This design was run with a modified .lib file in place of the original IHP SG13G2 PDK's. Gate delays, capacitances and power were changed (see the excerpt below), so these are not the results of the original IHP SG13G2. The PDK's .lef, .gds and wire RC files are unchanged.

$ cat src/rtl/instr_encoder.sv
// RV32 instruction encoder: packs field-level requests into 32-bit words and queues them in a FIFO.
// Optional immediate range checking is enabled by defining INSTR_ENC_RANGE_CHECK_EN.
module instr_encoder #(
    parameter int unsigned XLEN  = 32,
    parameter int unsigned DEPTH = 4
) (
    input  logic            clk,
    input  logic            reset_n,
    input  logic            flush,
    input  logic            in_valid,
    output logic            in_ready,
    input  logic [2:0]      in_fmt,
    input  logic [6:0]      in_opcode,
    input  logic [4:0]      in_rd,
    input  logic [4:0]      in_rs1,
    input  logic [4:0]      in_rs2,
    input  logic [2:0]      in_funct3,
    input  logic [6:0]      in_funct7,
    input  logic [XLEN-1:0] in_imm,
    output logic            out_valid,
    input  logic            out_ready,
    output logic [31:0]     out_instr,
    output logic            out_err,
    output logic [15:0]     enc_count
);

    localparam int unsigned AW = (DEPTH > 1) ? $clog2(DEPTH) : 1;
    localparam int unsigned CW = AW + 1;
    localparam int unsigned IW = 32;
    localparam logic [2:0] FMT_R = 3'd0;
    localparam logic [2:0] FMT_I = 3'd1;
    localparam logic [2:0] FMT_S = 3'd2;
    localparam logic [2:0] FMT_B = 3'd3;
    localparam logic [2:0] FMT_U = 3'd4;
    localparam logic [2:0] FMT_J = 3'd5;
    localparam logic [IW-1:0] NOP_WORD = 32'h0000_0013;

    // FIFO storage and control state
    logic [IW-1:0] r_mem_instr [DEPTH];
    logic          r_mem_err   [DEPTH];
    logic [AW-1:0] r_wr_ptr;
    logic [AW-1:0] r_rd_ptr;
    logic [CW-1:0] r_count;
    logic          r_in_ready;
    logic          r_out_valid;
    logic [IW-1:0] r_out_instr;
    logic          r_out_err;
    logic [15:0]   r_enc_count;

    logic [IW-1:0] w_word;
    logic          w_err;
    logic          w_hs;
    logic          w_push;
    logic          w_pop;
    logic [CW-1:0] w_cnt_after_pop;
    logic [CW-1:0] w_next_count;
    logic [AW-1:0] w_next_rd;
    logic [AW-1:0] w_next_wr;
    logic          w_unused_imm;

    assign w_unused_imm = ^in_imm;

`ifdef INSTR_ENC_RANGE_CHECK_EN
    // Immediate fits a signed N-bit field when everything above bit N-2 is a pure sign copy
    logic [XLEN-1:0] w_sh11;
    logic [XLEN-1:0] w_sh12;
    logic [XLEN-1:0] w_sh20;
    logic [XLEN-1:0] w_sh31;
    logic            w_fit12;
    logic            w_fit13;
    logic            w_fit21;
    logic            w_fit32;

    assign w_sh11  = XLEN'($signed(in_imm) >>> 11);
    assign w_sh12  = XLEN'($signed(in_imm) >>> 12);
    assign w_sh20  = XLEN'($signed(in_imm) >>> 20);
    assign w_sh31  = XLEN'($signed(in_imm) >>> 31);
    assign w_fit12 = (&w_sh11) | ~(|w_sh11);
    assign w_fit13 = (&w_sh12) | ~(|w_sh12);
    assign w_fit21 = (&w_sh20) | ~(|w_sh20);
    assign w_fit32 = (&w_sh31) | ~(|w_sh31);
`endif

    // Field packing for the current request
    always_comb begin
        w_word = NOP_WORD;
        w_err  = 1'b0;
        case (in_fmt)
            FMT_R: begin
                w_word = {in_funct7, in_rs2, in_rs1, in_funct3, in_rd, in_opcode};
            end
            FMT_I: begin
                w_word = {in_imm[11:0], in_rs1, in_funct3, in_rd, in_opcode};
`ifdef INSTR_ENC_RANGE_CHECK_EN
                w_err  = !w_fit12;
`endif
            end
            FMT_S: begin
                w_word = {in_imm[11:5], in_rs2, in_rs1, in_funct3, in_imm[4:0], in_opcode};
`ifdef INSTR_ENC_RANGE_CHECK_EN
                w_err  = !w_fit12;
`endif
            end
            FMT_B: begin
                w_word = {in_imm[12], in_imm[10:5], in_rs2, in_rs1, in_funct3,
                          in_imm[4:1], in_imm[11], in_opcode};
`ifdef INSTR_ENC_RANGE_CHECK_EN
                w_err  = !w_fit13 || in_imm[0];
`endif
            end
            FMT_U: begin
                w_word = {in_imm[31:12], in_rd, in_opcode};
`ifdef INSTR_ENC_RANGE_CHECK_EN
                w_err  = (in_imm[11:0] != 12'd0) || !w_fit32;
`endif
            end
            FMT_J: begin
                w_word = {in_imm[20], in_imm[10:1], in_imm[11], in_imm[19:12], in_rd, in_opcode};
`ifdef INSTR_ENC_RANGE_CHECK_EN
                w_err  = !w_fit21 || in_imm[0];
`endif
            end
            default: begin
                w_word = NOP_WORD;
                w_err  = 1'b1;
            end
        endcase
    end

    // Handshakes: a flush drops the push but the handshake still counts
    assign w_hs            = in_valid && r_in_ready;
    assign w_push          = w_hs && !flush;
    assign w_pop           = r_out_valid && out_ready && !flush;
    assign w_cnt_after_pop = r_count - CW'(w_pop);

    always_comb begin
        w_next_count = w_cnt_after_pop + CW'(w_push);
        w_next_rd    = w_pop  ? AW'(r_rd_ptr + 1'b1) : r_rd_ptr;
        w_next_wr    = w_push ? AW'(r_wr_ptr + 1'b1) : r_wr_ptr;
        if (flush) begin
            w_next_count = '0;
            w_next_rd    = '0;
            w_next_wr    = '0;
        end
    end

    always_ff @(posedge clk) begin
        if (w_push) begin
            r_mem_instr[r_wr_ptr] <= w_word;
            r_mem_err[r_wr_ptr]   <= w_err;
        end
    end

    always_ff @(posedge clk or negedge reset_n) begin
        if (!reset_n) begin
            r_wr_ptr    <= '0;
            r_rd_ptr    <= '0;
            r_count     <= '0;
            r_in_ready  <= 1'b1;
            r_out_valid <= 1'b0;
            r_out_instr <= '0;
            r_out_err   <= 1'b0;
            r_enc_count <= '0;
        end else begin
            r_wr_ptr    <= w_next_wr;
            r_rd_ptr    <= w_next_rd;
            r_count     <= w_next_count;
            r_in_ready  <= (w_next_count != CW'(DEPTH));
            r_out_valid <= (w_next_count != '0);
            if (w_hs) begin
                r_enc_count <= r_enc_count + 16'd1;
            end
            // Head register: bypass the new word into an otherwise empty queue, else read memory
            if (w_push && (w_cnt_after_pop == '0)) begin
                r_out_instr <= w_word;
                r_out_err   <= w_err;
            end else if (w_next_count != '0) begin
                r_out_instr <= r_mem_instr[w_next_rd];
                r_out_err   <= r_mem_err[w_next_rd];
            end
        end
    end

    assign in_ready  = r_in_ready;
    assign out_valid = r_out_valid;
    assign out_instr = r_out_instr;
    assign out_err   = r_out_err;
    assign enc_count = r_enc_count;

endmodule

$ cat config.mk
export PLATFORM = ihp-sg13g2
export DESIGN_NAME = instr_encoder
export DESIGN_NICKNAME = d
export VERILOG_FILES = /design/src/rtl/instr_encoder.sv
export SDC_FILE = /design/constraint.sdc
export NUM_CORES = 1
export LEC_CHECK = 0
export BUFFER_PORTS_ARGS = -buffer_cell sg13g2_buf_1
export CAP_MARGIN = 10
export CORE_UTILIZATION = 60
export CTS_BUF_LIST = sg13g2_buf_8
export CTS_CLUSTER_SIZE = 4
export DETAILED_ROUTE_END_ITERATION = 10
export LIB_FILES = /design/modified/sg13g2_stdcell_typ_1p20V_25C.lib
export PLACE_DENSITY = 0.84
export SYNTH_ARGS = -nofsm -noshare
export SYNTH_HDL_FRONTEND = slang
export SYNTH_SLANG_ARGS = --single-unit
$ cat constraint.sdc
create_clock -name clk -period 2.4 [get_ports clk]
set_input_delay 0.48 -clock clk [delete_from_list [all_inputs] [get_ports clk]]
set_output_delay 0.48 -clock clk [all_outputs]
set_load 0.02 [all_outputs]
$ cat ihp-sg13g2_excerpts/config.mk
# Excerpt of ihp-sg13g2/config.mk
# A value set with ?= is a default, which the design's own settings replace.
export DONT_USE_CELLS += \
sg13g2_lgcp_1 \
sg13g2_sighold \
sg13g2_slgcp_1 \
sg13g2_dfrbp_2
export CORE_MARGIN ?= 17.5
export PLACE_DENSITY ?= 0.65
export MIN_ROUTING_LAYER    ?= Metal2
export MAX_ROUTING_LAYER    ?= Metal5
$ cat ihp-sg13g2_excerpts/tech.lef
# Excerpt of ihp-sg13g2/lef/sg13g2_tech.lef
LAYER Metal2
  TYPE ROUTING ;
  DIRECTION VERTICAL ;
  PITCH 0.48 ;
  WIDTH 0.20 ;
END Metal2
LAYER Metal3
  TYPE ROUTING ;
  DIRECTION HORIZONTAL ;
  PITCH 0.42 ;
  WIDTH 0.20 ;
END Metal3
LAYER Metal4
  TYPE ROUTING ;
  DIRECTION VERTICAL ;
  PITCH 0.48 ;
  WIDTH 0.20 ;
END Metal4
LAYER Metal5
  TYPE ROUTING ;
  DIRECTION HORIZONTAL ;
  PITCH 0.42 ;
  WIDTH 0.20 ;
END Metal5
# Excerpt of ihp-sg13g2/lef/sg13g2_stdcell.lef
SITE CoreSite
  CLASS CORE ;
  SIZE 0.48 BY 3.78 ;
END CoreSite
$ cat ihp-sg13g2_excerpts/setRC.tcl
# Excerpt of ihp-sg13g2/setRC.tcl
# Resistance in kohm and capacitance in pF, per um of wire. Final timing uses extracted values instead.
set_layer_rc -layer Metal2 -resistance 2.53519E-03 -capacitance 1.69121E-04
set_layer_rc -layer Metal3 -resistance 1.54329E-03 -capacitance 1.82832E-04
set_layer_rc -layer Metal4 -resistance 6.31424E-04 -capacitance 1.66454E-04
set_layer_rc -layer Metal5 -resistance 6.84051E-04 -capacitance 8.57431E-05
set_wire_rc -signal -resistance 2.07259E-03 -capacitance 1.73072E-04
set_wire_rc -clock -resistance 2.48603E-03 -capacitance 1.44812E-04
$ cat ihp-sg13g2_excerpts/modified/cells.lib
/* Modified .lib (not the original IHP SG13G2 values) */
/* An excerpt, not the whole library; the values are the modified ones that the flow read. Cells:
   for some kinds of gate, the type with the most instances after synthesis of run 1. It also covers
   part of the worst setup path after layout of run 1. Some of that path's arcs have their delay
   table, with only the index points near the path's slews and loads. Of an arc's conditions, only
   those that set its delay on the path are kept. Further tables are examples, with their first few
   index points only. Everything else is left out. */
/* /design/modified/sg13g2_stdcell_typ_1p20V_25C.lib (modified) */
library (sg13g2_stdcell_typ_1p20V_25C) {
  delay_model : table_lookup;
  capacitive_load_unit (1,pf);
  leakage_power_unit : "1pW";
  time_unit : "1ns";
  voltage_unit : "1V";
  nom_voltage : 1.2;
  power_lut_template (POWER_7x7ds1) {
    variable_1 : input_transition_time;
    variable_2 : total_output_net_capacitance;
  }
  lu_table_template (TIMING_DELAY_7x7ds1) {
    variable_1 : input_net_transition;
    variable_2 : total_output_net_capacitance;
  }
  power_lut_template (passive_POWER_7x1ds1) {
    variable_1 : input_transition_time;
  }
  cell (sg13g2_a21oi_1) {
    area : 9.072;
    cell_leakage_power : 112.187;
    pin (Y) {
      direction : "output";
      function : "!((A1*A2)+B1)";
      timing () {
        related_pin : "A1";
        timing_sense : negative_unate;
        timing_type : combinational;
        cell_rise (TIMING_DELAY_7x7ds1) {
          index_1 ("0.0186, 0.0966");
          index_2 ("0.001, 0.0234");
          values ( \
            "0.0394046, 0.150111", \
            "0.0610242, 0.177376" \
          );
        }
      }
    }
    pin (A1) {
      direction : "input";
      capacitance : 0.00256183;
      rise_capacitance : 0.00253803;
      fall_capacitance : 0.00258563;
    }
    pin (A2) {
      direction : "input";
      capacitance : 0.00259207;
      rise_capacitance : 0.00263145;
      fall_capacitance : 0.00255269;
    }
    pin (B1) {
      direction : "input";
      capacitance : 0.00244655;
      rise_capacitance : 0.00250648;
      fall_capacitance : 0.00238662;
    }
  }
  cell (sg13g2_and2_2) {
    area : 10.8864;
    pin (X) {
      direction : "output";
      function : "(A*B)";
      timing () {
        related_pin : "B";
        timing_sense : positive_unate;
        timing_type : combinational;
        cell_rise (TIMING_DELAY_7x7ds1) {
          index_1 ("0.0186, 0.0966");
          index_2 ("0.001, 0.0468, 0.078");
          values ( \
            "0.0699692, 0.133017, 0.168679", \
            "0.0971887, 0.160808, 0.196514" \
          );
        }
      }
    }
    pin (A) {
      direction : "input";
      capacitance : 0.0026148;
      rise_capacitance : 0.00261892;
      fall_capacitance : 0.00261067;
    }
    pin (B) {
      direction : "input";
      capacitance : 0.00262982;
      rise_capacitance : 0.00268975;
      fall_capacitance : 0.00256988;
    }
  }
  cell (sg13g2_and3_1) {
    area : 12.7008;
    cell_leakage_power : 115.863;
    pin (X) {
      direction : "output";
      function : "(A*B*C)";
    }
    pin (A) {
      direction : "input";
      capacitance : 0.00261179;
      rise_capacitance : 0.00260446;
      fall_capacitance : 0.00261911;
    }
    pin (B) {
      direction : "input";
      capacitance : 0.00258984;
      rise_capacitance : 0.00263323;
      fall_capacitance : 0.00254646;
    }
    pin (C) {
      direction : "input";
      capacitance : 0.00259815;
      rise_capacitance : 0.00265391;
      fall_capacitance : 0.0025424;
    }
  }
  cell (sg13g2_buf_1) {
    area : 7.2576;
    cell_leakage_power : 148.928;
    pin (X) {
      direction : "output";
      function : "A";
      timing () {
        related_pin : "A";
        timing_sense : positive_unate;
        timing_type : combinational;
        cell_rise (TIMING_DELAY_7x7ds1) {
          index_1 ("0.0186, 0.0966, 0.174");
          index_2 ("0.001, 0.0234, 0.039, 0.0648, 0.108");
          values ( \
            "0.0472159, 0.109549, 0.150946, 0.219278, 0.333421", \
            "0.0788256, 0.141767, 0.183231, 0.251455, 0.365773", \
            "0.0985986, 0.16224, 0.203626, 0.271965, 0.386129" \
          );
        }
      }
    }
    pin (A) {
      direction : "input";
      capacitance : 0.00192388;
      rise_capacitance : 0.00194882;
      fall_capacitance : 0.00189894;
    }
  }
  cell (sg13g2_dfrbpq_1) {
    area : 48.9888;
    cell_leakage_power : 490.095;
    pin (Q) {
      direction : "output";
      function : "IQ";
      timing () {
        related_pin : "CLK";
        timing_sense : non_unate;
        timing_type : rising_edge;
        cell_rise (TIMING_DELAY_7x7ds1) {
          index_1 ("0.0186, 0.0966, 0.174");
          index_2 ("0.001, 0.0234, 0.039");
          values ( \
            "0.17038, 0.241496, 0.28871", \
            "0.211332, 0.283075, 0.330416", \
            "0.239312, 0.310923, 0.358251" \
          );
        }
      }
    }
    pin (CLK) {
      direction : "input";
      capacitance : 0.00240962;
      rise_capacitance : 0.00258333;
      fall_capacitance : 0.00220696;
      internal_power () {
        rise_power (passive_POWER_7x1ds1) {
          index_1 ("0.0186, 0.0966, 0.174");
          values ( \
            "0.00850604, 0.00820859, 0.00822891" \
          );
        }
      }
    }
    pin (D) {
      direction : "input";
      capacitance : 0.00123507;
      rise_capacitance : 0.00122629;
      fall_capacitance : 0.00124386;
    }
    pin (RESET_B) {
      direction : "input";
      capacitance : 0.00442539;
      rise_capacitance : 0.00443403;
      fall_capacitance : 0.00441819;
    }
    ff (IQ,IQN) {
      clear : "RESET_B'";
      clocked_on : "CLK";
      next_state : "D";
    }
  }
  cell (sg13g2_inv_1) {
    area : 5.4432;
    cell_leakage_power : 72.4537;
    pin (Y) {
      direction : "output";
      function : "!(A)";
    }
    pin (A) {
      direction : "input";
      capacitance : 0.00289612;
      rise_capacitance : 0.00294839;
      fall_capacitance : 0.00284387;
    }
  }
  cell (sg13g2_inv_8) {
    area : 18.144;
    pin (Y) {
      direction : "output";
      function : "!(A)";
      timing () {
        related_pin : "A";
        timing_sense : negative_unate;
        timing_type : combinational;
        cell_rise (TIMING_DELAY_7x7ds1) {
          index_1 ("0.0966, 0.174");
          index_2 ("0.001, 0.1872");
          values ( \
            "0.0330546, 0.139716", \
            "0.0402636, 0.176729" \
          );
        }
      }
    }
    pin (A) {
      direction : "input";
      capacitance : 0.0226752;
      rise_capacitance : 0.0230806;
      fall_capacitance : 0.0222698;
    }
  }
  cell (sg13g2_mux2_1) {
    area : 18.144;
    cell_leakage_power : 177.364;
    pin (X) {
      direction : "output";
      function : "(!S*A0)+(S*A1)";
      timing () {
        related_pin : "A1";
        timing_sense : positive_unate;
        timing_type : combinational;
        cell_fall (TIMING_DELAY_7x7ds1) {
          index_1 ("0.0186, 0.0966");
          index_2 ("0.001, 0.0234, 0.039");
          values ( \
            "0.0979634, 0.173486, 0.211378", \
            "0.129962, 0.206481, 0.24457" \
          );
        }
      }
      timing () {
        related_pin : "S";
        timing_sense : negative_unate;
        timing_type : combinational;
        when : "(A0 * !A1)";
        cell_fall (TIMING_DELAY_7x7ds1) {
          index_1 ("0.0186, 0.0966");
          index_2 ("0.0234, 0.039, 0.0648");
          values ( \
            "0.206731, 0.243219, 0.302038", \
            "0.240377, 0.276988, 0.335817" \
          );
        }
      }
      internal_power () {
        related_pin : "S";
        rise_power (POWER_7x7ds1) {
          index_1 ("0.0186, 0.0966, 0.174");
          index_2 ("0.001, 0.0234");
          values ( \
            "0.0114367, 0.0119163", \
            "0.0113216, 0.0117769", \
            "0.0112823, 0.0116484" \
          );
        }
      }
    }
    pin (A0) {
      direction : "input";
      capacitance : 0.00244688;
      rise_capacitance : 0.00248425;
      fall_capacitance : 0.00240951;
    }
    pin (A1) {
      direction : "input";
      capacitance : 0.00253846;
      rise_capacitance : 0.00257567;
      fall_capacitance : 0.00250124;
    }
    pin (S) {
      direction : "input";
      capacitance : 0.00444427;
      rise_capacitance : 0.004485;
      fall_capacitance : 0.00440355;
    }
  }
  cell (sg13g2_nand2_1) {
    area : 7.2576;
    cell_leakage_power : 99.1196;
    pin (Y) {
      direction : "output";
      function : "!(A*B)";
      timing () {
        related_pin : "A";
        timing_sense : negative_unate;
        timing_type : combinational;
        cell_rise (TIMING_DELAY_7x7ds1) {
          index_1 ("0.0186, 0.0966");
          index_2 ("0.001, 0.0234");
          values ( \
            "0.0206734, 0.0790429", \
            "0.0397721, 0.117857" \
          );
        }
      }
    }
    pin (A) {
      direction : "input";
      capacitance : 0.00320338;
      rise_capacitance : 0.00324968;
      fall_capacitance : 0.00315708;
    }
    pin (B) {
      direction : "input";
      capacitance : 0.00330571;
      rise_capacitance : 0.00343659;
      fall_capacitance : 0.00317482;
    }
  }
  cell (sg13g2_nor2_1) {
    area : 7.2576;
    cell_leakage_power : 85.4112;
    pin (Y) {
      direction : "output";
      function : "!(A+B)";
      timing () {
        related_pin : "A";
        timing_sense : negative_unate;
        timing_type : combinational;
        cell_rise (TIMING_DELAY_7x7ds1) {
          index_1 ("0.0186, 0.0966");
          index_2 ("0.001, 0.0234, 0.039");
          values ( \
            "0.0385921, 0.159084, 0.24168", \
            "0.0603618, 0.187717, 0.270591" \
          );
        }
      }
    }
    pin (A) {
      direction : "input";
      capacitance : 0.00322312;
      rise_capacitance : 0.00319291;
      fall_capacitance : 0.00325333;
    }
    pin (B) {
      direction : "input";
      capacitance : 0.0030942;
      rise_capacitance : 0.00317234;
      fall_capacitance : 0.00301606;
    }
  }
  cell (sg13g2_o21ai_1) {
    area : 9.072;
    cell_leakage_power : 178.562;
    pin (Y) {
      direction : "output";
      function : "!((A1+A2)*B1)";
      timing () {
        related_pin : "A1";
        timing_sense : negative_unate;
        timing_type : combinational;
        cell_rise (TIMING_DELAY_7x7ds1) {
          index_1 ("0.0186, 0.0966, 0.174");
          index_2 ("0.001, 0.0234");
          values ( \
            "0.0521364, 0.174429", \
            "0.0743717, 0.199705", \
            "0.0888295, 0.221337" \
          );
        }
      }
      internal_power () {
        related_pin : "B1";
        rise_power (POWER_7x7ds1) {
          index_1 ("0.0186, 0.0966, 0.174");
          index_2 ("0.001, 0.0234, 0.039");
          values ( \
            "0.0012946, 0.00168719, 0.00168136", \
            "0.00117737, 0.00150676, 0.00153655", \
            "0.00129071, 0.00139619, 0.00150042" \
          );
        }
      }
    }
    pin (A1) {
      direction : "input";
      capacitance : 0.00424815;
      rise_capacitance : 0.00436487;
      fall_capacitance : 0.00413144;
    }
    pin (A2) {
      direction : "input";
      capacitance : 0.00420916;
      rise_capacitance : 0.0044447;
      fall_capacitance : 0.00397361;
    }
    pin (B1) {
      direction : "input";
      capacitance : 0.00404413;
      rise_capacitance : 0.00415752;
      fall_capacitance : 0.00393075;
    }
  }
  cell (sg13g2_or2_1) {
    area : 9.072;
    cell_leakage_power : 164.3;
    pin (X) {
      direction : "output";
      function : "(A+B)";
      timing () {
        related_pin : "A";
        timing_sense : positive_unate;
        timing_type : combinational;
        cell_rise (TIMING_DELAY_7x7ds1) {
          index_1 ("0.0186, 0.0966");
          index_2 ("0.001, 0.0234, 0.039");
          values ( \
            "0.0411477, 0.0893089, 0.121015", \
            "0.0682772, 0.11682, 0.148565" \
          );
        }
      }
    }
    pin (A) {
      direction : "input";
      capacitance : 0.00202437;
      rise_capacitance : 0.00201663;
      fall_capacitance : 0.00203212;
    }
    pin (B) {
      direction : "input";
      capacitance : 0.00188364;
      rise_capacitance : 0.00192615;
      fall_capacitance : 0.00184112;
    }
  }
  cell (sg13g2_tiehi) {
    area : 7.2576;
    cell_leakage_power : 82.4539;
    pin (L_HI) {
      direction : "output";
      function : "1";
    }
  }
  cell (sg13g2_xnor2_1) {
    area : 14.5152;
    cell_leakage_power : 163.604;
    pin (Y) {
      direction : "output";
      function : "!(A^B)";
      timing () {
        related_pin : "A";
        timing_sense : non_unate;
        timing_type : combinational;
        cell_rise (TIMING_DELAY_7x7ds1) {
          index_1 ("0.0186, 0.0966, 0.174");
          index_2 ("0.001, 0.0234, 0.039");
          values ( \
            "0.0565719, 0.193872, 0.287401", \
            "0.0852153, 0.227326, 0.321234", \
            "0.103009, 0.256222, 0.350941" \
          );
        }
      }
    }
    pin (A) {
      direction : "input";
      capacitance : 0.00545314;
      rise_capacitance : 0.00548533;
      fall_capacitance : 0.00542094;
    }
    pin (B) {
      direction : "input";
      capacitance : 0.00493566;
      rise_capacitance : 0.00495632;
      fall_capacitance : 0.004915;
    }
  }
}
The following results are with the modified .lib, not the original.
Yosys cells after proc, flatten, opt, wreduce, memory -nomap -nowiden
Memory sizes are Yosys's and may differ from the RTL's.
Cells that the tools add are included.

storage, ports and cells
  bits of input ports = 72
  RAM bits = 132
  output and inout port bits = 51
  register bits = 58
  memories kept = 2

memories
  name         words  width  read ports  clocked after Yosys merged registers in  wr ports  RTL line  RTL
  r_mem_instr  4      32     1           0                                        1         39        logic [IW-1:0] r_mem_instr [DEPTH];
  r_mem_err    4      1      1           0                                        1         40        logic r_mem_err [DEPTH];

operators by class
  eq/ne operators = 6
  muxes and demuxes = 13
  reductions and logical operators = 12
  add/subtract/negate cells = 5

operator list
  operator                                       count
  case mux 32 bit (6 select lines)               1
  2-to-1 mux 32 bit                              2
  adder 16 x 1 -> 16 bit, second input constant  1
  2-to-1 mux 2 bit                               4
  == test 3 x 2 -> 1 bit, second input constant  2
  == test 3 bit, second input constant           2
  logical NOT 3 bit                              2
  OR reduction 6 bit                             1
  logical AND 1 bit                              5
  2-to-1 mux 1 bit                               5
  adder 2 x 1 -> 2 bit, second input constant    2
  nonzero test 2 bit                             2
  adder 3 x 1 -> 3 bit                           1
  == test 3 x 1 -> 1 bit, second input constant  1
  2-to-1 mux 3 bit                               1
  inequality test 3 bit, second input constant   1
  nonzero test 3 bit                             1
  subtractor 3 x 1 -> 3 bit                      1
  logical NOT 1 bit                              1

Logic depth before layout (Yosys ltp)
Gate-level depths: netlist of run 1.

  word-level depth = 8
  gate-level depth with buffers = 11
  depth with buffers taken out = 6

Least setup slack after synthesis of run 1
OpenSTA, ideal clock, no wires.

  path kind = input port to flip-flop
  from = input out_ready
  to = register r_out_instr[3] (netlist: out_instr[3])
  cell stages on the path = 9
  arrival time = 1494 ps
  data required time = 2267 ps
  setup time = 133 ps
  path buffers = 3
  slack = 773 ps
  cell sequence = buf_8 -> and2_2 -> mux2_1 -> buf_2 -> inv_8 -> buf_4 -> mux4_1 -> mux2_1 -> mux2_1

on the way
  longest elaborated chain between the ends = 7
  elaborated cells on any way between the ends = 14

RTL lines
  what                            RTL line  RTL
  start: declaration              21        input logic out_ready,
  logical AND 1 bit (2 in a row)  133       assign w_pop = r_out_valid && out_ready && !flush;
  2-to-1 mux 2 bit                138       w_next_rd = w_pop ? AW'(r_rd_ptr + 1'b1) : r_rd_ptr;
  2-to-1 mux 2 bit                140       if (flush) begin
  net w_next_rd[0]                57        logic [AW-1:0] w_next_rd;
  memory read (4 x 32 bit)        -
  2-to-1 mux 32 bit               177       end else if (w_next_count != '0) begin
  2-to-1 mux 32 bit               174       if (w_push && (w_cnt_after_pop == '0)) begin
  end signal: assignment          175       r_out_instr <= w_word;
  end signal: assignment          178       r_out_instr <= r_mem_instr[w_next_rd];
  end: declaration                46        logic [IW-1:0] r_out_instr;

The timed path passes the listed nets, and every way through them passes these cells. The select of a mux whose other input is x is not followed.
A chain may end at the register's enable or synchronous reset.

Worst setup path after layout of run 1
  from = input out_ready
  to = register r_out_instr[22] (netlist: out_instr[22])

on the way
  longest elaborated chain between the ends = 7
  elaborated cells on any way between the ends = 14

RTL lines
  what                                                                      RTL line
  logical AND 1 bit (*) (2 in a row)                                        133
  subtractor 3 x 1 -> 3 bit or 2-to-1 mux 2 bit (tied branches)             134, 138
  adder 3 x 1 -> 3 bit or 2-to-1 mux 2 bit (tied branches)                  137, 140
  2-to-1 mux 3 bit or memory read (4 x 32 bit) (tied branches)              -
  nonzero test 3 bit or 2-to-1 mux 32 bit (tied branches)                   177
  nonzero test 2 bit (no source line) or 2-to-1 mux 32 bit (tied branches)  -

Every way passes the cells marked *; elsewhere a longest branch is shown, timed or not. The select of a mux whose other input is x is not followed.

Cells and area after synthesis of run 1, for the excerpt's cell types
instances and area
  library cell      count  area of all instances (µm²)
  dfrbpq_1          190    9307.9
  nand2_1           129    936.2
  o21ai_1           122    1106.8
  mux2_1            69     1251.9
  buf_1             62     450.0
  nor2_1            50     362.9
  a21oi_1           42     381.0
  inv_1             35     190.5
  xnor2_1           19     275.8
  or2_1             5      45.4
  and3_1            3      38.1
  inv_8             1      18.1
  and2_2            1      10.9
  tiehi             1      7.3
  other types (22)  164    2778.9
  total             893    17161.7

Cell delays on the worst setup path of the routed design of run 1
Extracted parasitics: loads include the wires, and delays are computed at the effective capacitance, not at the whole load.

launch
  path kind = input port to flip-flop
  input arrival = 0.4800 ns

arc by arc
  library cell  arc    edge in and out  input wire delay (ns)  slew at the input (ns)  load capacitance (pF)  cell delay (ns)  arrival at the output (ns)
  buf_1         A->X   rise->rise       0.0000                 0.0000                  0.0231                 0.1008           0.5809
  and2_2        B->X   rise->rise       0.0003                 0.0955                  0.0202                 0.1233           0.7045
  mux2_1        S->X   rise->fall       0.0002                 0.0481                  0.0397                 0.2570           0.9617
  inv_8         A->Y   fall->rise       0.0008                 0.1377                  0.0744                 0.0846           1.0471
  buf_1         A->X   rise->rise       0.0011                 0.0705                  0.0809                 0.2820           1.3302
  mux4_1        S0->X  rise->fall       0.0016                 0.3160                  0.0058                 0.3138           1.6456
  mux2_1        A1->X  fall->fall       0.0001                 0.0513                  0.0048                 0.1244           1.7701
  mux2_1        A1->X  fall->fall       0.0001                 0.0404                  0.0060                 0.1240           1.8941

at the end point
  arrival time = 1.8942 ns
  data required time = 2.5414 ns
  slack = 0.6472 ns

The following results are with the modified .lib, not the original.
==> impl_metrics.py, run 1 <==
metrics = {
    "global_routing": {
        "grt_max_degree": 17,
        "track_usage_pct": 10.2,
        "antenna_found_initial": 0,
        "grt_overflow": 0,
        "grt_pass1_wl_um": 49100,
        "grt_pass1_vias": 7193,
    },
    "sta": {
        "period_minus_slack_ps": 1750,
        "slew_violations": 0,
        "relSlewSlack_pct": 80.4,
        "rsz0062_at_grt": "false",
        "worst_pin_slew_ps": 492,
        "drv_fanout": 1,
        "setup_violations": 0,
        "clock.fmax_ghz": 0.571,
        "finClkSkew_ps": 5.59,
        "fin_crit_sh_pct": 73.0,
        "finalHoldViolations": 0,
        "tns_ps": 0,
    },
    "routing": {
        "wl_metal3_um": 13900,
        "via_count": 7206,
        "post-route-drc-count": 0,
        "firstDrtPassIters": 5,
        "viasPerCell": 5.99,
        "wl_um": 31500,
        "wl_per_cell_um": 26.2,
        "initialDrtViolationCount": 381,
        "wl_metal2_um": 16600,
        "wl_metal4_um": 1070,
        "ant_nets": 0,
    },
    "clock_tree": {
        "clock_latency_ps": 280,
        "h-tree-depth": 5,
        "cts_tree": "built",
        "cts_buffer_depth": 3,
        "clk_pin_slew_ps": 20,
        "root_buffer": "buf_8",
        "numCtsBuffers": 49,
        "cts_setup_buffers": 0,
        "cts.sinks": 190,
        "post_cts_resized": 0,
        "postCtsHoldBufs": 0,
    },
    "critical_path": {
        "cp-end-kind": "register",
        "cp.arrival_ps": 1890,
        "worstPathRequired_ps": 2540,
        "start_kind": "input pin",
        "crit_type": "input pin to register",
        "cp_max_fo": 8,
    },
    "yosys": {
        "synth.mux.area_fraction_pct": 14.0,
        "synth-seq-cells": 190,
        "synth_xor_area_share_pct": 1.86,
        "yosysUniqueCellTypes": 36,
        "netlist_area_mm2": 0.0172,
        "seq_area_frac_synth_pct": 54.2,
        "synthSimpleGateAreaFrac_pct": 12.6,
        "synth_comb_area_leader": "multiplexers",
        "yosysWarningCount": 1,
        "avgSynthCellArea_um2": 19.2,
        "syn_inst": 893,
        "synth_compound_area_share_pct": 10.5,
        "synthFlopType": "dfrbpq_1",
    },
    "placement": {
        "gp_congestion": 0.546,
        "dp_hpwl_um": 24600,
        "io_buffers": 122,
    },
    "power": {
        "leakagePower_nw": 823,
        "vdd_drop_max_v": 0.00910,
        "power.density_mw_per_mm2": 419,
        "finalPower_mw": 8.34,
    },
    "hold_path": {
        "hold_class": "register to register",
    },
    "die": {
        "initial_utilization_pct": 61.2,
        "rows": 44,
        "die-area_mm2": 0.0417,
        "die_x_um": 204,
        "io_pins": 123,
        "die_y_um": 204,
        "nWellTaps": 0,
        "core_area_mm2": 0.0280,
    },
    "final_layout": {
        "syn_to_final_growth_pct": 16.2,
        "final_cell_mix": "buf_1, dfrbpq_1, tiehi",
        "drive_above_1_share_pct": 5.07,
        "n_antenna_cell": 0,
        "final_nets": 1275,
        "layout_commonest_cell": "buf_1",
    },
    "outcome": {
        "status": "finished with violations",
        "violations": "max-fanout violations",
    },
    "flow_run": {
        "maxCapViolations": 0,
    },
}
final cells by class:
cell class | count | area [um^2]
clock inverters | 2 | 10.9
fillers | 1209 | 8090
clock buffers | 49 | 1160
repair buffers | 218 | 1590
inverters | 37 | 220
flip-flops and latches | 190 | 9310
tie cells | 132 | 958
multi-input cells | 575 | 6690
where the power goes:
group / switching (mW) / internal (mW)
Combinational: 0.897 / 0.849
Clock: 0.794 / 1.12
Sequential: 0.365 / 4.32
critical path, cell delays in order:
cell and delay (ps):
buf_1 100, and2_2 120, mux2_1 260, inv_8 80, buf_1 280, mux4_1 310
mux2_1 120, mux2_1 120
state kept, by name, indices dropped and copies added (netlist names):
name	flops
r_wr_ptr	2
r_count	3
enc_count	16
in_ready	1
r_mem_instr	128
out_valid	1
r_rd_ptr	2
out_instr	32
out_err	1
r_mem_err	4
cell families after synthesis:
kind of cell,after synthesis
XOR/XNOR,22
buffers and inverters,127
other,1
multiplexers,99
AO/OA/AOI/OAI,192
flip-flops,190
AND/OR/NAND/NOR,262
cells in the mapped netlist, types with 2 or more instances:
library cell	count	area, um^2
buf_8	9	212
nand2_1	129	936
nor4_1	2	21.8
and3_1	3	38.1
and2_1	2	18.1
dfrbpq_1	190	9310
or2_1	5	45.4
buf_1	62	450
nor2b_1	13	118
nand4_1	11	120
buf_2	11	99.8
a22oi_1	20	217
o21ai_1	122	1110
a21oi_1	42	381
buf_4	6	87.1
mux2_1	69	1250
nand2b_1	11	99.8
buf_16	2	90.7
xnor2_1	19	276
or3_1	3	38.1
a21o_1	6	76.2
a221oi_1	2	29.0
nand3_1	11	99.8
nor3_1	6	54.4
xor2_1	3	43.5
mux4_1	30	1140
inv_1	35	191
nor2_1	50	363
nand3b_1	12	152
through the flow:
stage          hold slack, ps  utilization, %  cell area (um^2)  worst slack (ps)  cells
4_1_cts                   290            71.1             19900               684   1203
3_3_place_gp              279            67.0             18800               468   1152
5_1_grt                   299            71.1             19900               565   1203
6_report                  288            71.1             19900               647   1203
3_5_place_dp              283            67.0             18800               407   1152
2_1_floorplan             270               -             18100               773   1024
worst paths after layout:
check / startpoint / to / slack (ps) / cells after the start
worst min-delay path: r_mem_instr[0][6] / r_mem_instr[0][6] / 290 / 2
min in group asynchronous: reset_n / r_rd_ptr[1] / 520 / 1
worst min register to register: r_mem_instr[0][6] / r_mem_instr[0][6] / 290 / 2
max in group asynchronous: reset_n / r_count[1] / 1410 / 3
worst max-delay path: out_ready / out_instr[22] / 650 / 8
worst max register to register: out_valid / out_instr[22] / 690 / 7
routing by layer:
metal,part of all wire [%],GRT usage (%),vias up
Metal1,-,-,3739
Metal2,53,25.5,3256
Metal3,44,16.1,209
Metal4,3.4,0.160,2
Metal5,0.0063,0,-
Power figures use the tool's default switching activity.
==> inputs of run 2 (changes only) <==
--- a/config.mk
+++ b/config.mk
@@ -5,14 +5,15 @@
 export SDC_FILE = /design/constraint.sdc
 export NUM_CORES = 1
 export LEC_CHECK = 0
+export ABC_AREA = 1
 export BUFFER_PORTS_ARGS = -buffer_cell sg13g2_buf_1
 export CAP_MARGIN = 10
-export CORE_UTILIZATION = 60
+export CORE_UTILIZATION = 59
 export CTS_BUF_LIST = sg13g2_buf_8
 export CTS_CLUSTER_SIZE = 4
 export DETAILED_ROUTE_END_ITERATION = 10
 export LIB_FILES = /design/modified/sg13g2_stdcell_typ_1p20V_25C.lib
-export PLACE_DENSITY = 0.84
+export PLACE_DENSITY = 0.83
 export SYNTH_ARGS = -nofsm -noshare
 export SYNTH_HDL_FRONTEND = slang
 export SYNTH_SLANG_ARGS = --single-unit
==> constraint.sdc (replaced) <==
create_clock -name clk -period 1.8 [get_ports clk]
set_input_delay 0.36 -clock clk [delete_from_list [all_inputs] [get_ports clk]]
set_output_delay 0.36 -clock clk [all_outputs]
set_load 0.02 [all_outputs]
The following results are with the modified .lib, not the original.
==> run 2 against run 1 <==
The run still ends with max-fanout violations unresolved. Clock skew is 0.75 ps lower. Synthesized cell count rose by 21%. Worst setup slack got worse by 450 ps. Design area rose by 0.58%. Utilization increased by 0.41 points. Synthesized area shrank 1.9%. Die area decreased by 0.23%. Non-clock buffer count rose by 34. Register-to-register slack got worse by 490 ps. Critical endpoint is now out_instr[26]. Largest cell class unchanged.
==> impl_metrics.py, run 2 <==
metrics = {
    "outcome": {
        "status": "finished with violations",
        "violations": "max-fanout violations",
    },
    "yosys": {
        "syn_inst": 1081,
        "yosysWarningCount": 1,
        "netlist_area_mm2": 0.0168,
        "synthFlopType": "dfrbpq_1",
        "yosysTopAreaCell": "dfrbpq_1",
        "seq_area_frac_synth_pct": 55.3,
        "synthTopCellsByArea": "dfrbpq_1, a21oi_1, o21ai_1",
        "yosysUniqueCellTypes": 29,
        "avgSynthCellArea_um2": 15.6,
        "synth_top_area_share_pct": 55.3,
        "yosysMostFrequentCell": "dfrbpq_1",
        "synthTopCellsByCount": "dfrbpq_1, a21oi_1, nor2_1, o21ai_1, nand2_1",
        "synth-seq-cells": 190,
    },
    "die": {
        "nWellTaps": 0,
        "core_area_mm2": 0.0280,
        "rows": 44,
        "die_y_um": 204,
        "die-area_mm2": 0.0416,
        "initial_utilization_pct": 60.1,
        "io_pins": 123,
        "die_x_um": 204,
    },
    "hold_path": {
        "holdPathStages": 2,
        "hold_class": "register to register",
        "min_to": "out_instr[9]",
        "min_from": "out_instr[9]",
    },
    "final_layout": {
        "layout_commonest_cell": "buf_1",
        "final_cell_mix": "buf_1, dfrbpq_1, a21oi_1",
        "multi_input_area_mm2": 0.00620,
        "syn_to_final_growth_pct": 19.1,
        "final-seq-area_mm2": 0.00931,
        "fin_cells": 1431,
        "final_nets": 1503,
        "fin_util_pct": 71.6,
        "top_register": "r_mem_instr",
        "n_antenna_cell": 0,
        "largest_register_ffs": 128,
        "drive_above_1_share_pct": 5.73,
        "fillers": 1378,
    },
    "power": {
        "swShare_pct": 30.1,
        "p_sw_mw": 3.82,
        "vdd_drop_max_v": 0.00814,
        "leakagePower_nw": 779,
        "power_frac_comb_pct": 26.1,
        "intPower_mw": 8.89,
        "power.density_mw_per_mm2": 634,
        "clockPowerShare_pct": 20.3,
        "p_seq_share_pct": 53.6,
    },
    "routing": {
        "wl_um": 34400,
        "ant_nets": 0,
        "firstDrtPassIters": 5,
        "viasPerCell": 5.72,
        "post-route-drc-count": 0,
        "via_count": 8188,
        "wl_per_cell_um": 24.0,
        "initialDrtViolationCount": 496,
    },
    "clock_tree": {
        "cts_buffer_depth": 3,
        "postCtsHoldBufs": 0,
        "clock_latency_ps": 280,
        "cts_setup_buffers": 0,
        "cts.sinks": 190,
        "clk_pin_slew_ps": 20,
        "post_cts_resized": 0,
        "root_buffer": "buf_8",
        "cts_tree": "built",
        "numCtsBuffers": 49,
        "h-tree-depth": 5,
    },
    "critical_path": {
        "r2r_start": "out_valid",
        "cp_max_fo": 5,
        "worst_r2r_endpoint": "out_instr[26]",
        "start_kind": "register",
        "critical-path-slowest-cell": "dfrbpq_1",
        "crit_chain": "nand3_1 > inv_2 > nand2_2 > xnor2_1 > nor2_2 > nor2_1 > a21oi_1 > nand2_2 > buf_1 > buf_1 > o21ai_1 > o21ai_1",
        "crit_type": "register to register",
        "critPathMaxStageDelay_ps": 200,
        "cp-end-kind": "register",
        "reg2reg_slack_ps": 200,
        "cp.arrival_ps": 1740,
        "rr_worst_depth": 12,
        "worstPathRequired_ps": 1940,
    },
    "placement": {
        "dp_hpwl_um": 26700,
        "dp.cells": 1380,
        "io_buffers": 122,
        "gp_congestion": 0.512,
    },
    "sta": {
        "period_minus_slack_ps": 1600,
        "rsz0062_at_grt": "false",
        "finClkSkew_ps": 4.84,
        "tns_ps": 0,
        "finalHoldViolations": 0,
        "slew_violations": 0,
        "fin_crit_sh_pct": 89.1,
        "relSlewSlack_pct": 85.4,
        "clock.fmax_ghz": 0.623,
        "drv_fanout": 1,
        "whs_ps": 293,
        "worst_pin_slew_ps": 367,
        "setup_violations": 0,
    },
    "global_routing": {
        "track_usage_pct": 11.1,
        "grt_pass1_vias": 8114,
        "grt_pass1_wl_um": 53700,
        "grt_max_degree": 17,
        "antenna_found_initial": 0,
        "grt_overflow": 0,
    },
    "flow_run": {
        "maxCapViolations": 0,
    },
}
[run 2: cell types whose count changed in the layout (fill, tap and decap cells not counted), moves of 12 or more]
cell      previous run  this run
a21oi_1             42       163
buf_1              211       229
buf_2                7        23
inv_1               37        95
mux2_1              69        16
mux4_1              30         0
nand3_1             11        28
nand3b_1            12         0
nor2_1              50       155
[run 2: cell families (layout without fill, tap and decap cells)]
| family | after synthesis | count (layout) | share of synthesized area (%) |
|---|---|---|---|
| other cells | 1 | 132 | 0.0431 |
| mux | 16 | 16 | 1.72 |
| xor+xnor | 11 | 11 | 0.949 |
| simple gates | 365 | 365 | 16.8 |
| buf+inv | 181 | 400 | 7.81 |
| compound gates | 317 | 317 | 17.4 |
| flops | 190 | 190 | 55.3 |
[run 2: power by group through the flow]
stage | sequential [mW] | clock, mW | combinational (mW)
after floorplan | 6.89 | 0 | 2.20
after global placement | 6.79 | 0 | 3.16
after detailed placement | 6.83 | 0 | 3.28
after CTS | 6.81 | 2.60 | 3.31
after global routing | 6.93 | 2.77 | 3.74
final | 6.81 | 2.58 | 3.31
[run 2: routing by layer]
metal,global-route usage [%],vias up,wire [um]
Metal1,-,4268,-
Metal2,28.2,3709,18200
Metal3,17.1,211,14800
Metal4,0.375,0,1360
Metal5,0,-,0
[run 2: how the worst max path moves through the flow]
| stage | startpoint | to | cells after the start |
|---|---|---|---|
| floorplan | flush | out_instr[11] | 14 |
| global placement | flush | out_instr[29] | 15 |
| detailed placement | flush | out_instr[26] | 14 |
| CTS | out_valid | out_instr[26] | 12 |
| global route | out_valid | out_instr[26] | 12 |
| finish | out_valid | out_instr[26] | 12 |
[run 2: final cells by class]
class / count / share of cell area [%]
clock buffers: 49 / 5.76
multi-input cells: 709 / 30.9
clock inverters: 2 / 0.0543
tie cells: 132 / 4.78
flip-flops and latches: 190 / 46.4
inverters: 97 / 2.72
repair buffers: 252 / 9.33
[run 2: critical path, delay by kind of cell, from the launching register on]
kind                      cells  cell delay, ps
AOI/OAI and AO/OA             3             260
xor gates and xnor gates      1             170
buffers and inverters         3             410
DFF                           1             200
and+or+nand+nor               5             430
[run 2: metrics by stage]
step	instance area (um^2)	setup slack [ps]	power, mW
after detailed placement	18900	1.57	10.1
after global routing	20100	43.2	13.4
final	20100	196	12.7
after global placement	18900	81.4	9.96
after CTS	20100	228	12.7
after floorplan	17800	279	9.10
==> inputs of run 3 (changes only) <==
--- a/config.mk
+++ b/config.mk
@@ -8,12 +8,14 @@
 export ABC_AREA = 1
 export BUFFER_PORTS_ARGS = -buffer_cell sg13g2_buf_1
 export CAP_MARGIN = 10
+export CORE_ASPECT_RATIO = 1.25
 export CORE_UTILIZATION = 59
 export CTS_BUF_LIST = sg13g2_buf_8
 export CTS_CLUSTER_SIZE = 4
 export DETAILED_ROUTE_END_ITERATION = 10
 export LIB_FILES = /design/modified/sg13g2_stdcell_typ_1p20V_25C.lib
 export PLACE_DENSITY = 0.83
+export SKIP_LAST_GASP = 1
 export SYNTH_ARGS = -nofsm -noshare
 export SYNTH_HDL_FRONTEND = slang
 export SYNTH_SLANG_ARGS = --single-unit
The following results are with the modified .lib, not the original.
==> run 3 against run 2 <==
The run still ends with max-fanout violations unresolved. Clock power fell by 2%. Power fell by 0.24%. Routed wire length fell by 2.3%. Fmax fell by 1.6%. Clock skew rose by 1.1 ps. Combinational power barely moved. Final cell count rose by 0.42%. Critical path type unchanged.
==> impl_metrics.py, run 3 (synthesis results as in run 2) <==
metrics = {
    "outcome": {
        "status": "finished with violations",
        "violations": "max-fanout violations",
    },
    "final_layout": {
        "fillers": 1293,
        "syn_to_final_growth_pct": 19.5,
        "final_nets": 1509,
        "drive_above_1_share_pct": 6.19,
        "top_register": "r_mem_instr",
        "largest_register_ffs": 128,
        "finish.instance_area_mm2": 0.0201,
        "final-seq-area_mm2": 0.00931,
        "fin_cells": 1437,
        "multi_input_area_mm2": 0.00620,
        "n_antenna_cell": 0,
        "layout_commonest_cell": "buf_1",
        "final_cell_mix": "buf_1, dfrbpq_1, a21oi_1",
    },
    "sta": {
        "fin_crit_sh_pct": 90.6,
        "drv_fanout": 1,
        "clock.fmax_ghz": 0.613,
        "finalHoldViolations": 0,
        "finClkSkew_ps": 5.90,
        "whs_ps": 290,
        "period_minus_slack_ps": 1630,
        "setup_violations": 0,
        "worst_pin_slew_ps": 379,
        "slew_violations": 0,
        "relSlewSlack_pct": 84.9,
        "tns_ps": 0,
        "rsz0062_at_grt": "false",
    },
    "routing": {
        "wl_metal3_um": 14500,
        "ant_nets": 0,
        "viasPerCell": 5.72,
        "firstDrtPassIters": 5,
        "via_count": 8224,
        "wl_per_cell_um": 23.4,
        "wl_metal4_um": 1360,
        "wl_um": 33600,
        "wl_metal2_um": 17700,
        "post-route-drc-count": 0,
        "initialDrtViolationCount": 558,
    },
    "global_routing": {
        "grt_pass1_vias": 8209,
        "grt_overflow": 0,
        "grt_pass1_wl_um": 53200,
        "track_usage_pct": 10.8,
        "antenna_found_initial": 0,
        "grt_max_degree": 17,
    },
    "die": {
        "initial_utilization_pct": 60.3,
        "die-area_mm2": 0.0416,
        "rows": 49,
        "die_x_um": 186,
        "core_area_mm2": 0.0279,
        "io_pins": 123,
        "nWellTaps": 0,
        "die_y_um": 224,
    },
    "critical_path": {
        "cp_max_fo": 7,
        "crit_start": "in_ready",
        "cp.arrival_ps": 1770,
        "reg2reg_slack_ps": 170,
        "r2r_start": "in_ready",
        "rr_worst_depth": 11,
        "cp-end-kind": "register",
        "worstSetupEndpoint": "r_mem_instr[2][7]",
        "worstPathRequired_ps": 1940,
        "start_kind": "register",
        "crit_type": "register to register",
        "worst_r2r_endpoint": "r_mem_instr[2][7]",
    },
    "placement": {
        "gp_congestion": 0.587,
        "dpl_cell_area_mm2": 0.0189,
        "dp_hpwl_um": 26300,
        "io_buffers": 122,
        "dp.cells": 1386,
    },
    "flow_run": {
        "maxCapViolations": 0,
    },
    "power": {
        "finalPower_mw": 12.7,
        "vdd_drop_max_v": 0.00676,
        "leakagePower_nw": 785,
        "power.density_mw_per_mm2": 630,
    },
    "clock_tree": {
        "numCtsBuffers": 49,
        "root_buffer": "buf_8",
        "postCtsHoldBufs": 0,
        "clock_latency_ps": 280,
        "post_cts_resized": 0,
        "cts.sinks": 190,
        "cts_tree": "built",
        "h-tree-depth": 5,
        "cts_setup_buffers": 0,
        "clk_pin_slew_ps": 30,
        "cts_buffer_depth": 3,
    },
    "hold_path": {
        "hold_class": "register to register",
    },
}
==> run 3: changes by cell type in the layout (fill, tap and decap cells not counted), sizes merged <==
cell,change
buf,+6
==> run 3: through the flow <==
stage | utilization, % | setup slack, ps
detailed placement | 67.8 | -40.5
CTS | 72.0 | 192
global placement | 67.8 | 47.5
floorplan | - | 279
finish | 72.0 | 170
global route | 72.0 | 30.3
==> run 3: how the worst min path moves through the flow <==
| stage | startpoint | endpoint | depth (start not counted) |
|---|---|---|---|
| floorplan | r_mem_instr[0][20] | r_mem_instr[0][20] | 2 |
| global placement | out_err | out_err | 2 |
| detailed placement | out_instr[8] | out_instr[8] | 2 |
| CTS | out_instr[22] | out_instr[22] | 2 |
| global route | out_instr[24] | out_instr[24] | 2 |
| finish | out_instr[22] | out_instr[22] | 2 |
==> run 3: where the power goes <==
group          internal (mW)  total, mW  switching [mW]
sequential              6.24       6.80           0.559
combinational           1.16       3.33            2.17
clock                   1.50       2.54            1.05
total                   8.90       12.7            3.78
==> run 3: area by class of cell <==
class | count | share of cell area [%]
Multi-Input combinational cell | 709 | 30.8
Timing Repair Buffer | 258 | 9.58
Inverter | 97 | 2.72
Clock buffer | 49 | 5.75
Clock inverter | 2 | 0.0541
Sequential cell | 190 | 46.3
Tie cell | 132 | 4.76
==> run 3: critical path, cell delays in order (launching register included) <==
cell and delay (ps):
dfrbpq_1 200, nor2b_1 70, inv_1 70, nor2_1 130, inv_1 130, nor2_1 120, inv_1 110, nor2_1 180
buf_1 220, buf_1 160, nor2_1 50, a21oi_1 70
==> run 3: per-layer routing <==
layer / part of all wire [%] / track usage, % / vias up
Metal1: - / - / 4273
Metal2: 53 / 27.6 / 3733
Metal3: 43 / 16.6 / 218
Metal4: 4.0 / 0 / 0
Metal5: 0 / 0 / -
